==> src/rtl/qpu_ifu_fetch_if.sv <==
// Fetch-side bus bundle: ICB command/response channel to the ITCM plus the
// instruction handoff to decode. master = IFU, slave = ITCM/decode side.
interface qpu_ifu_fetch_if #(
  parameter int unsigned AW = 16,
  parameter int unsigned DW = 64,
  parameter int unsigned MW = 8
);
  logic          ifu_icb_cmd_valid;
  logic          ifu_icb_cmd_ready;
  logic [AW-1:0] ifu_icb_cmd_addr;
  logic          ifu_icb_cmd_read;
  logic [DW-1:0] ifu_icb_cmd_wdata;
  logic [MW-1:0] ifu_icb_cmd_wmask;
  logic          ifu_icb_rsp_valid;
  logic          ifu_icb_rsp_ready;
  logic [DW-1:0] ifu_icb_rsp_rdata;
  logic          ifu_o_valid;
  logic          ifu_o_ready;
  logic [DW-1:0] ifu_o_ir;
  logic [AW-1:0] ifu_o_pc;

  modport master (
    output ifu_icb_cmd_valid, ifu_icb_cmd_addr, ifu_icb_cmd_read,
           ifu_icb_cmd_wdata, ifu_icb_cmd_wmask, ifu_icb_rsp_ready,
           ifu_o_valid, ifu_o_ir, ifu_o_pc,
    input  ifu_icb_cmd_ready, ifu_icb_rsp_valid, ifu_icb_rsp_rdata, ifu_o_ready
  );

  modport slave (
    input  ifu_icb_cmd_valid, ifu_icb_cmd_addr, ifu_icb_cmd_read,
           ifu_icb_cmd_wdata, ifu_icb_cmd_wmask, ifu_icb_rsp_ready,
           ifu_o_valid, ifu_o_ir, ifu_o_pc,
    output ifu_icb_cmd_ready, ifu_icb_rsp_valid, ifu_icb_rsp_rdata, ifu_o_ready
  );
endinterface

==> src/rtl/qpu_ifu_fetch.sv <==
// QPU IFU fetch front-end: single-outstanding ICB reads from the ITCM into a
// 2-entry PC-tagged instruction buffer, with redirect/squash and halt.
module qpu_ifu_fetch #(
  parameter int unsigned   AW       = 16,
  parameter int unsigned   DW       = 64,
  parameter int unsigned   MW       = 8,
  parameter logic [AW-1:0] RESET_PC = '0
) (
  input  logic            clk,
  input  logic            rst_n,
  input  logic            redirect_valid,
  input  logic [AW-1:0]   redirect_pc,
  input  logic            fetch_halt,
  output logic            ifu_idle,
  qpu_ifu_fetch_if.master bus
);

  localparam logic [AW-1:0] RST_PC = RESET_PC & ~AW'(7);

  logic          cmd_valid_r;
  logic [AW-1:0] cmd_addr_r;
  logic          outstanding;
  logic          squash;
  logic [AW-1:0] pc;
  logic [AW-1:0] rsp_pc;

  logic [AW-1:0] buf_pc [2];
  logic [DW-1:0] buf_ir [2];
  logic          rd_ptr;
  logic          wr_ptr;
  logic [1:0]    count;

  logic          buf_valid;
  logic          cmd_hs;
  logic          rsp_hs;
  logic          push;
  logic          pop;
  logic          issue;
  logic [1:0]    count_after_pop;
  logic          unused_redirect_lsb;

  assign unused_redirect_lsb = ^redirect_pc[2:0];

  // Handshakes and issue decision; free space accounts for a same-cycle pop only.
  always_comb begin
    buf_valid       = (count != 2'd0);
    cmd_hs          = cmd_valid_r & bus.ifu_icb_cmd_ready;
    rsp_hs          = bus.ifu_icb_rsp_valid;
    push            = rsp_hs & ~squash;
    pop             = buf_valid & bus.ifu_o_ready;
    count_after_pop = count - 2'(pop);
    issue           = ~cmd_valid_r & ~outstanding & ~fetch_halt & ~redirect_valid
                      & (count_after_pop < 2'd2);
  end

  // Fetch PC, command register and in-flight tracking.
  always_ff @(posedge clk or negedge rst_n) begin
    if (!rst_n) begin
      pc          <= RST_PC;
      cmd_valid_r <= 1'b0;
      cmd_addr_r  <= RST_PC;
      outstanding <= 1'b0;
      squash      <= 1'b0;
      rsp_pc      <= '0;
    end else begin
      if (cmd_hs) begin
        cmd_valid_r <= 1'b0;
        outstanding <= 1'b1;
        rsp_pc      <= cmd_addr_r;
      end else if (issue) begin
        cmd_valid_r <= 1'b1;
        cmd_addr_r  <= pc;
      end
      if (rsp_hs) outstanding <= 1'b0;
      // A stale (squashed) command must not advance the PC past the redirect target.
      if (redirect_valid) begin
        pc     <= {redirect_pc[AW-1:3], 3'b000};
        squash <= cmd_valid_r | (outstanding & ~rsp_hs);
      end else begin
        if (cmd_hs && !squash) pc <= pc + AW'(8);
        if (rsp_hs) squash <= 1'b0;
      end
    end
  end

  // Instruction buffer; a redirect flush takes priority over push and pop.
  always_ff @(posedge clk or negedge rst_n) begin
    if (!rst_n) begin
      rd_ptr <= 1'b0;
      wr_ptr <= 1'b0;
      count  <= 2'd0;
      for (int i = 0; i < 2; i++) begin
        buf_pc[i] <= '0;
        buf_ir[i] <= '0;
      end
    end else if (redirect_valid) begin
      rd_ptr <= 1'b0;
      wr_ptr <= 1'b0;
      count  <= 2'd0;
    end else begin
      if (push) begin
        buf_pc[wr_ptr] <= rsp_pc;
        buf_ir[wr_ptr] <= bus.ifu_icb_rsp_rdata;
        wr_ptr         <= ~wr_ptr;
      end
      if (pop) rd_ptr <= ~rd_ptr;
      count <= count + 2'(push) - 2'(pop);
    end
  end

  assign bus.ifu_icb_cmd_valid = cmd_valid_r;
  assign bus.ifu_icb_cmd_addr  = cmd_addr_r;
  assign bus.ifu_icb_cmd_read  = 1'b1;
  assign bus.ifu_icb_cmd_wdata = DW'(0);
  assign bus.ifu_icb_cmd_wmask = MW'(0);
  assign bus.ifu_icb_rsp_ready = 1'b1;
  assign bus.ifu_o_valid       = buf_valid;
  assign bus.ifu_o_ir          = buf_ir[rd_ptr];
  assign bus.ifu_o_pc          = buf_pc[rd_ptr];
  assign ifu_idle              = ~cmd_valid_r & ~outstanding;

  // A response is only legal while a command is outstanding.
  rsp_legal: assert property (@(posedge clk) disable iff (!rst_n)
                              !(bus.ifu_icb_rsp_valid && !outstanding));

endmodule

==> src/flat_wrapper.sv <==
// flat-port wrapper written by rule: the top's interface ports become plain ports
module qpu_ifu_fetch_flat 
#(
  parameter int unsigned   AW       = 16,
  parameter int unsigned   DW       = 64,
  parameter int unsigned   MW       = 8,
  parameter logic [AW-1:0] RESET_PC = '0
)
  (clk, rst_n, redirect_valid, redirect_pc, fetch_halt, ifu_idle, bus_ifu_icb_cmd_valid, bus_ifu_icb_cmd_addr, bus_ifu_icb_cmd_read, bus_ifu_icb_cmd_wdata, bus_ifu_icb_cmd_wmask, bus_ifu_icb_rsp_ready, bus_ifu_o_valid, bus_ifu_o_ir, bus_ifu_o_pc, bus_ifu_icb_cmd_ready, bus_ifu_icb_rsp_valid, bus_ifu_icb_rsp_rdata, bus_ifu_o_ready);
  qpu_ifu_fetch_if #(.AW(AW), .DW(DW), .MW(MW)) bus_i ();
  input  logic clk;
  input  logic rst_n;
  input  logic redirect_valid;
  input  logic [AW-1:0] redirect_pc;
  input  logic fetch_halt;
  output logic ifu_idle;
  output wire logic [$bits(bus_i.ifu_icb_cmd_valid)-1:0] bus_ifu_icb_cmd_valid;
  output wire logic [$bits(bus_i.ifu_icb_cmd_addr)-1:0] bus_ifu_icb_cmd_addr;
  output wire logic [$bits(bus_i.ifu_icb_cmd_read)-1:0] bus_ifu_icb_cmd_read;
  output wire logic [$bits(bus_i.ifu_icb_cmd_wdata)-1:0] bus_ifu_icb_cmd_wdata;
  output wire logic [$bits(bus_i.ifu_icb_cmd_wmask)-1:0] bus_ifu_icb_cmd_wmask;
  output wire logic [$bits(bus_i.ifu_icb_rsp_ready)-1:0] bus_ifu_icb_rsp_ready;
  output wire logic [$bits(bus_i.ifu_o_valid)-1:0] bus_ifu_o_valid;
  output wire logic [$bits(bus_i.ifu_o_ir)-1:0] bus_ifu_o_ir;
  output wire logic [$bits(bus_i.ifu_o_pc)-1:0] bus_ifu_o_pc;
  input wire logic [$bits(bus_i.ifu_icb_cmd_ready)-1:0] bus_ifu_icb_cmd_ready;
  input wire logic [$bits(bus_i.ifu_icb_rsp_valid)-1:0] bus_ifu_icb_rsp_valid;
  input wire logic [$bits(bus_i.ifu_icb_rsp_rdata)-1:0] bus_ifu_icb_rsp_rdata;
  input wire logic [$bits(bus_i.ifu_o_ready)-1:0] bus_ifu_o_ready;
  assign bus_ifu_icb_cmd_valid = bus_i.ifu_icb_cmd_valid;
  assign bus_ifu_icb_cmd_addr = bus_i.ifu_icb_cmd_addr;
  assign bus_ifu_icb_cmd_read = bus_i.ifu_icb_cmd_read;
  assign bus_ifu_icb_cmd_wdata = bus_i.ifu_icb_cmd_wdata;
  assign bus_ifu_icb_cmd_wmask = bus_i.ifu_icb_cmd_wmask;
  assign bus_ifu_icb_rsp_ready = bus_i.ifu_icb_rsp_ready;
  assign bus_ifu_o_valid = bus_i.ifu_o_valid;
  assign bus_ifu_o_ir = bus_i.ifu_o_ir;
  assign bus_ifu_o_pc = bus_i.ifu_o_pc;
  assign bus_i.ifu_icb_cmd_ready = bus_ifu_icb_cmd_ready;
  assign bus_i.ifu_icb_rsp_valid = bus_ifu_icb_rsp_valid;
  assign bus_i.ifu_icb_rsp_rdata = bus_ifu_icb_rsp_rdata;
  assign bus_i.ifu_o_ready = bus_ifu_o_ready;
  qpu_ifu_fetch #(.AW(AW), .DW(DW), .MW(MW), .RESET_PC(RESET_PC)) u_core (.clk(clk), .rst_n(rst_n), .redirect_valid(redirect_valid), .redirect_pc(redirect_pc), .fetch_halt(fetch_halt), .ifu_idle(ifu_idle), .bus(bus_i));
endmodule
==> config.mk <==
export PLATFORM = ihp-sg13g2
export DESIGN_NAME = qpu_ifu_fetch_flat
export DESIGN_NICKNAME = d
export VERILOG_FILES = /design/src/rtl/qpu_ifu_fetch_if.sv /design/src/rtl/qpu_ifu_fetch.sv /design/src/flat_wrapper.sv
export SDC_FILE = /design/constraint.sdc
export NUM_CORES = 1
export LEC_CHECK = 0
export ABC_CLOCK_PERIOD_IN_PS = 2480
export BUFFER_PORTS_ARGS = -buffer_cell sg13g2_buf_2
export CAP_MARGIN = 10
export CORE_MARGIN = 20
export CORE_UTILIZATION = 45
export CTS_CLUSTER_DIAMETER = 80
export DETAILED_ROUTE_END_ITERATION = 16
export GPL_TIMING_DRIVEN = 1
export PLACE_DENSITY_LB_ADDON = 0.25
export RECOVER_POWER = 25
export REMOVE_ABC_BUFFERS = 1
export SLEW_MARGIN = 5
export SYNTH_ARGS = -nofsm -noshare
export SYNTH_HDL_FRONTEND = slang
export SYNTH_SLANG_ARGS = --single-unit
==> constraint.sdc <==
create_clock -name clk -period 2.48 [get_ports clk]
set_clock_uncertainty 0.1 [all_clocks]
set_input_delay 0.124 -clock clk [delete_from_list [all_inputs] [get_ports clk]]
set_output_delay 0.124 -clock clk [all_outputs]
set_load 0.01 [all_outputs]
==> results_dict.tcl, run 1 <==
set metrics [dict create \
    run_status "finished with violations" \
    violations "max-fanout violations" \
    grt_pass1_vias 6869 \
    postRouteAntennaNets 0 \
    rows 50 \
    cts_tree "built" \
    crit_start "u_core.rd_ptr" \
    antenna_found_initial 0 \
    clockBufferDepth 3 \
    fillCellCount 1746 \
    worst_pin_slew_ns 0.421 \
    place.gp.congestion 0.645 \
    finalSetupViolCount 0 \
    die_height_um 232 \
    cp.required_ns 2.26 \
    start_util_pct 45.9 \
    ys_types 31 \
    regArea_um2 9800 \
    hold_viol_final 0 \
    clk_latency_ns 0.37 \
    reg2reg_depth 5 \
    ys_warn_count 1 \
    p_leak_nw 1120 \
    power_per_cell_area_nw_per_um2 529 \
    dieArea_um2 53900 \
    post-place-ws_ns 0.608 \
    die_w_um 232 \
    ys_ff_latch 200 \
    synth_cells 678 \
    setup_slack_ns 0.669 \
    pin_count 260 \
    ys_seq_area_share_pct 59.0 \
    via_per_inst 5.67 \
    drtPass1Iterations 4 \
    antennaDiodeCount 0 \
    drtIter0Drc 170 \
    syn_area_per_cell_um2 24.5 \
    total_power_mw 11.2 \
    wire_per_inst_um 31.4 \
    crit_type "reg2out" \
    reg2reg_from "u_core.squash" \
    cts_buffers 49 \
    setup_tns_ns 0 \
    critPathCaptureType "output pin" \
    nets 1126 \
    dp_cells 897 \
    cts.reportedPaths.clkPinSlew_ns 0.03 \
    rrSetupSlack_ns 0.68 \
    tap_cells 0 \
    synth.area.top_cells "dfrbpq_1 59%, mux2_1 28%, buf_1 3.9%" \
    ir_drop_uv 5770 \
    synth_top_area_share_pct 59.0 \
    layout-drive-gt1-share_pct 20.8 \
    synthToLayoutAreaGrowth_pct 28.0 \
    yosysTopAreaCell "dfrbpq_1" \
    synthFlopType "dfrbpq_1" \
    root_buffer "buf_8" \
    grt_max_degree 17 \
    relSlewSlack_pct 83.2 \
    dpl.hpwl_um 25300 \
    core_um2 36200 \
    multiInputGateArea_um2 5630 \
    crit_path_start_kind "flop" \
    grt_remaining_overflow 0 \
    drv_fanout 1 \
    fin_crit_sh_pct 73.0 \
    wl_um 32800 \
    min_period_ns 1.81 \
    h-tree-depth 5 \
    worstPathArrival_ns 1.59 \
    cap_violations 0 \
    maxSlewViolCount 0 \
    rr_endpoint "u_core.buf_ir[61]" \
    min_path_type "in2reg" \
    fmax_mhz 552 \
    drcViolationCount 0 \
    vias 5923 \
    crit_end "bus_ifu_o_ir[57]" \
    io_buffer_count 176 \
    grt_pass1_wl_um 50100 \
    cts_setup_buffers 0 \
    track_usage_pct 8.01 \
    rsz0062_at_grt "no" \
    syn-cell-area_um2 16600 \
    layoutNonFillerInstCount 1045 \
    clkSinkCount 200 \
    cp_max_fo 7 \
    fin_worst_hold_slack_ns 0.0197 \
]
==> synthesized netlist by cell type, types with 2 or more instances <==
cell	count
a22oi_1	2
a21oi_1	2
nand4_1	2
xnor2_1	12
buf_8	10
nor4_1	5
buf_1	90
buf_2	7
nand2b_1	8
dfrbpq_1	200
nor3_2	2
inv_1	6
o21ai_1	12
nor2_1	11
buf_4	12
mux2_1	260
nand2_1	16
nor3_1	4
a21o_1	2
nand3_1	4
==> routing by layer <==
layer | part of all wire, % | wire (µm) | vias to the layer above | GRT usage, %
Metal5 | 0 | 0 | - | 0
Metal4 | 1.4 | 454 | 0 | 0.234
Metal3 | 48 | 15800 | 59 | 13.8
Metal2 | 50 | 16500 | 2760 | 18.4
Metal1 | - | - | 3104 | -
==> critical path: stages, from the launching register on <==
cell	delay [ns]
dfrbpq_1	0.26
buf_1	0.24
buf_1	0.21
buf_1	0.20
mux2_1	0.20
buf_2	0.09
==> placed cells by master, fill, tap and decap left out <==
master,instances
mux2_1,260
dfrbpq_1,200
buf_2,164
buf_1,96
dlygate4sd3_1,91
tielo,78
buf_8,33
nand2_1,17
buf_16,16
inv_1,14
xnor2_1,12
o21ai_1,12
nor2_1,11
nand2b_1,8
nor4_1,5
nand3_1,4
nor3_1,4
a21oi_1,2
nor3_2,2
nand4_1,2
a22oi_1,2
a21o_1,2
tiehi,2
or2_1,1
and3_1,1
or4_1,1
a21oi_2,1
nor2b_1,1
nand3b_1,1
nor4_2,1
xor2_1,1
==> report_power, final <==
| part | internal [mW] | switching, mW | total, mW |
|---|---|---|---|
| sequential | 5.94 | 0.431 | 6.37 |
| combinational | 1.23 | 0.761 | 1.99 |
| clock | 1.92 | 0.964 | 2.89 |
==> sequential cells by signal (all words and copies together) (netlist names) <==
| signal | cells |
|---|---|
| u_core.pc | 13 |
| u_core.squash | 1 |
| u_core.count | 2 |
| u_core.bus.ifu_icb_cmd_valid | 1 |
| u_core.buf_ir | 128 |
| u_core.rsp_pc | 13 |
| u_core.outstanding | 1 |
| u_core.rd_ptr | 1 |
| u_core.bus.ifu_icb_cmd_addr | 13 |
| u_core.buf_pc | 26 |
| u_core.wr_ptr | 1 |
==> stage by stage <==
stage | cell area, µm² | utilization [%]
2_1_floorplan | 16000 | -
3_3_place_gp | 18300 | 50.5
3_5_place_dp | 18300 | 50.5
4_1_cts | 21300 | 58.8
5_1_grt | 21300 | 58.7
6_report | 21300 | 58.7
==> cell type report <==
class | count | area share [%]
inverter | 6 | 0.154
tie | 80 | 2.73
clock inverter | 8 | 0.205
multi-input combinational | 351 | 26.5
sequential | 200 | 46.1
timing repair buffer | 351 | 17.3
clock buffer | 49 | 7.07
==> cells by family (layout without fill, tap and decap cells) <==
logic type	count (synthesis)	count (layout)	synth area share [%]
AOI/OAI and AO/OA	19	19	1.14
other	2	80	0.0874
muxes	260	260	28.4
and+or+nand+nor	59	59	3.26
buffers and inverters	125	414	6.98
xor gates and xnor gates	13	13	1.14
DFF	200	200	59.0
==> worst min-delay path by stage <==
stage,startpoint,depth (start not counted),end,slack (ns)
after floorplan,bus_ifu_icb_rsp_valid,1,u_core.outstanding,0.08
after global placement,bus_ifu_icb_rsp_valid,2,u_core.outstanding,0.17
after detailed placement,bus_ifu_icb_rsp_valid,2,u_core.outstanding,0.17
after CTS,redirect_valid,4,u_core.pc[3],0.00003
after global routing,redirect_valid,4,u_core.pc[3],0.02
final,redirect_valid,4,u_core.pc[3],0.02
==> timing repair <==
action,CTS,global route
resized for setup,0,0
hold buffers,91,0
endpoints found under the hold margin,150,0
No activity file was read; power rests on OpenSTA's default activity.
==> run 2, diff against run 1 <==
--- a/config.mk
+++ b/config.mk
@@ -5,7 +5,7 @@
 export SDC_FILE = /design/constraint.sdc
 export NUM_CORES = 1
 export LEC_CHECK = 0
-export ABC_CLOCK_PERIOD_IN_PS = 2480
+export ABC_CLOCK_PERIOD_IN_PS = 1720
 export BUFFER_PORTS_ARGS = -buffer_cell sg13g2_buf_2
 export CAP_MARGIN = 10
 export CORE_MARGIN = 20
==> constraint.sdc (replaced) <==
create_clock -name clk -period 1.72 [get_ports clk]
set_clock_uncertainty 0.1 [all_clocks]
set_input_delay 0.086 -clock clk [delete_from_list [all_inputs] [get_ports clk]]
set_output_delay 0.086 -clock clk [all_outputs]
set_load 0.01 [all_outputs]
==> run 2 against run 1 <==
The flow still finishes with violations (max-fanout violations). Worst setup slack worse by 0.56 ns. Design area up 0.66%. Critical path depth unchanged. Routed wire length up 1.0%. Global-route usage about the same.
==> results_dict.tcl, run 2 (synthesis results as in run 1) <==
set metrics [dict create \
    vias 5955 \
    violations "max-fanout violations" \
    largest_reg_flops 128 \
    seqPwrFrac_pct 56.5 \
    grt_pass1_wl_um 50200 \
    drtPass1Iterations 4 \
    critPathCaptureType "flop" \
    pin_count 260 \
    combPwrFrac_pct 17.8 \
    h-tree-depth 5 \
    rsz0062_at_grt "no" \
    crit_start "u_core.pc[5]" \
    clkSinkCount 200 \
    max_stage_delay_ns 0.39 \
    drtIter0Drc 194 \
    worst_pin_slew_ns 0.293 \
    wire_per_inst_um 31.5 \
    busiest_layer "Metal2" \
    cp_max_fo 6 \
    rows 50 \
    antennaDiodeCount 0 \
    wl_um 33100 \
    dpl.hpwl_um 25400 \
    clk_latency_ns 0.37 \
    cts_tree "built" \
    maxSlewViolCount 0 \
    run_status "finished with violations" \
    tap_cells 0 \
    synthToLayoutAreaGrowth_pct 28.9 \
    via_per_inst 5.66 \
    start_util_pct 45.9 \
    intPower_mw 13.1 \
    io_buffer_count 176 \
    path_cells "nand3_1, nor4_1, xnor2_1, o21ai_1, dlygate4sd3_1" \
    fin_worst_hold_slack_ns 0.142 \
    layoutNonFillerInstCount 1053 \
    cp.required_ns 1.87 \
    fin_crit_sh_pct 93.8 \
    regMostFlops "u_core.buf_ir" \
    cts.reportedPaths.clkPinSlew_ns 0.03 \
    crit_path_start_kind "flop" \
    dp_cells 906 \
    placed_area_um2 18400 \
    core_um2 36200 \
    track_usage_pct 8.01 \
    finish.utilization_pct 59.1 \
    grt.metal4_usage_pct 0.234 \
    layout_common_cells "260 x mux2_1, 200 x dfrbpq_1, 192 x buf_2" \
    grt_use_metal3_pct 13.7 \
    nets 1134 \
    path_buf_inv 1 \
    largestRegisters "u_core.buf_ir x128, u_core.buf_pc x26" \
    power_per_cell_area_nw_per_um2 759 \
    cts_buffers 49 \
    root_buffer "buf_8" \
    clockBufferDepth 3 \
    place.gp.congestion 0.645 \
    cp_top_family "simple AND/OR/NAND/NOR gates" \
    hold_viol_final 0 \
    cap_violations 0 \
    grt_max_degree 17 \
    drcViolationCount 0 \
    min_path_type "in2async" \
    drv_fanout 1 \
    antenna_found_initial 0 \
    grt_remaining_overflow 0 \
    mostFrequentLayoutCell "mux2_1" \
    fillCellCount 1723 \
    die_height_um 232 \
    fmax_mhz 620 \
    worstPathArrival_ns 1.76 \
    p_sw_share_pct 19.1 \
    setup_slack_ns 0.107 \
    power_switching_mw 3.11 \
    finalSetupViolCount 0 \
    postRouteAntennaNets 0 \
    clkPwrFrac_pct 25.6 \
    reg2reg_from "u_core.pc[5]" \
    relSlewSlack_pct 88.3 \
    final_area_um2 21400 \
    post-place-ws_ns 0.0851 \
    slowest_stage "dlygate4sd3_1" \
    ir_drop_uv 11600 \
    use_metal2_pct 18.7 \
    p_leak_nw 1120 \
    min_period_ns 1.61 \
    layout-drive-gt1-share_pct 23.7 \
    grt_pass1_vias 6861 \
    crit_type "reg2reg" \
    die_w_um 232 \
    dieArea_um2 53900 \
]
==> run 2: what timing repair did <==
| action | 4_1_cts | 5_1_grt |
|---|---|---|
| endpoints found under the setup margin | 0 | 9 |
| hold endpoints to repair | 153 | 0 |
| setup buffers | 0 | 2 |
| hold buffers | 88 | 0 |
| resized for setup | 0 | 1 |
==> run 2: area by class of cell <==
cell class                 instances  area, µm²  share of cell area, %
clock buffer                      49       1500                   7.03
tie                               80        581                   2.71
inverter                           6       32.7                  0.153
clock inverter                     8       43.5                  0.203
sequential                       200       9800                   45.8
multi-input combinational        351       5640                   26.4
timing repair buffer             359       3800                   17.8
==> run 2: final timing paths <==
path                                      end  slack [ns]  depth (start not counted)
max in group asynchronous  u_core.buf_ir[124]        0.80                          4
setup reg to reg                u_core.pc[12]        0.11                          5
min in group clk                u_core.squash        0.16                          3
hold reg to reg             u_core.buf_pc[13]        0.21                          1
setup / recovery                u_core.pc[12]        0.11                          5
hold / removal              u_core.buf_pc[29]        0.14                          2
==> run 2: layer usage <==
metal | up-vias | share of wire [%] | wire [µm]
Metal1 | 3112 | - | -
Metal2 | 2793 | 51 | 17000
Metal4 | 0 | 1.3 | 427
Metal5 | - | 0 | 0
Metal3 | 50 | 48 | 15700
==> run 2: power by group through the flow <==
| stage | registers [mW] | logic (mW) | clock network [mW] |
|---|---|---|---|
| final | 9.19 | 2.90 | 4.16 |
| after global routing | 9.33 | 3.17 | 4.42 |
| after CTS | 9.21 | 2.95 | 4.21 |
| after detailed placement | 9.25 | 2.80 | 0 |
| after global placement | 9.17 | 2.74 | 0 |
| after floorplan | 9.05 | 1.80 | 0 |
==> run 2: stage by stage <==
| step | setup TNS [ns] | power, mW |
|---|---|---|
| floorplan | -179.36 | 10.8 |
| global placement | 0 | 11.9 |
| detailed placement | 0 | 12.0 |
| CTS | 0 | 16.4 |
| global route | 0 | 16.9 |
| finish | 0 | 16.3 |
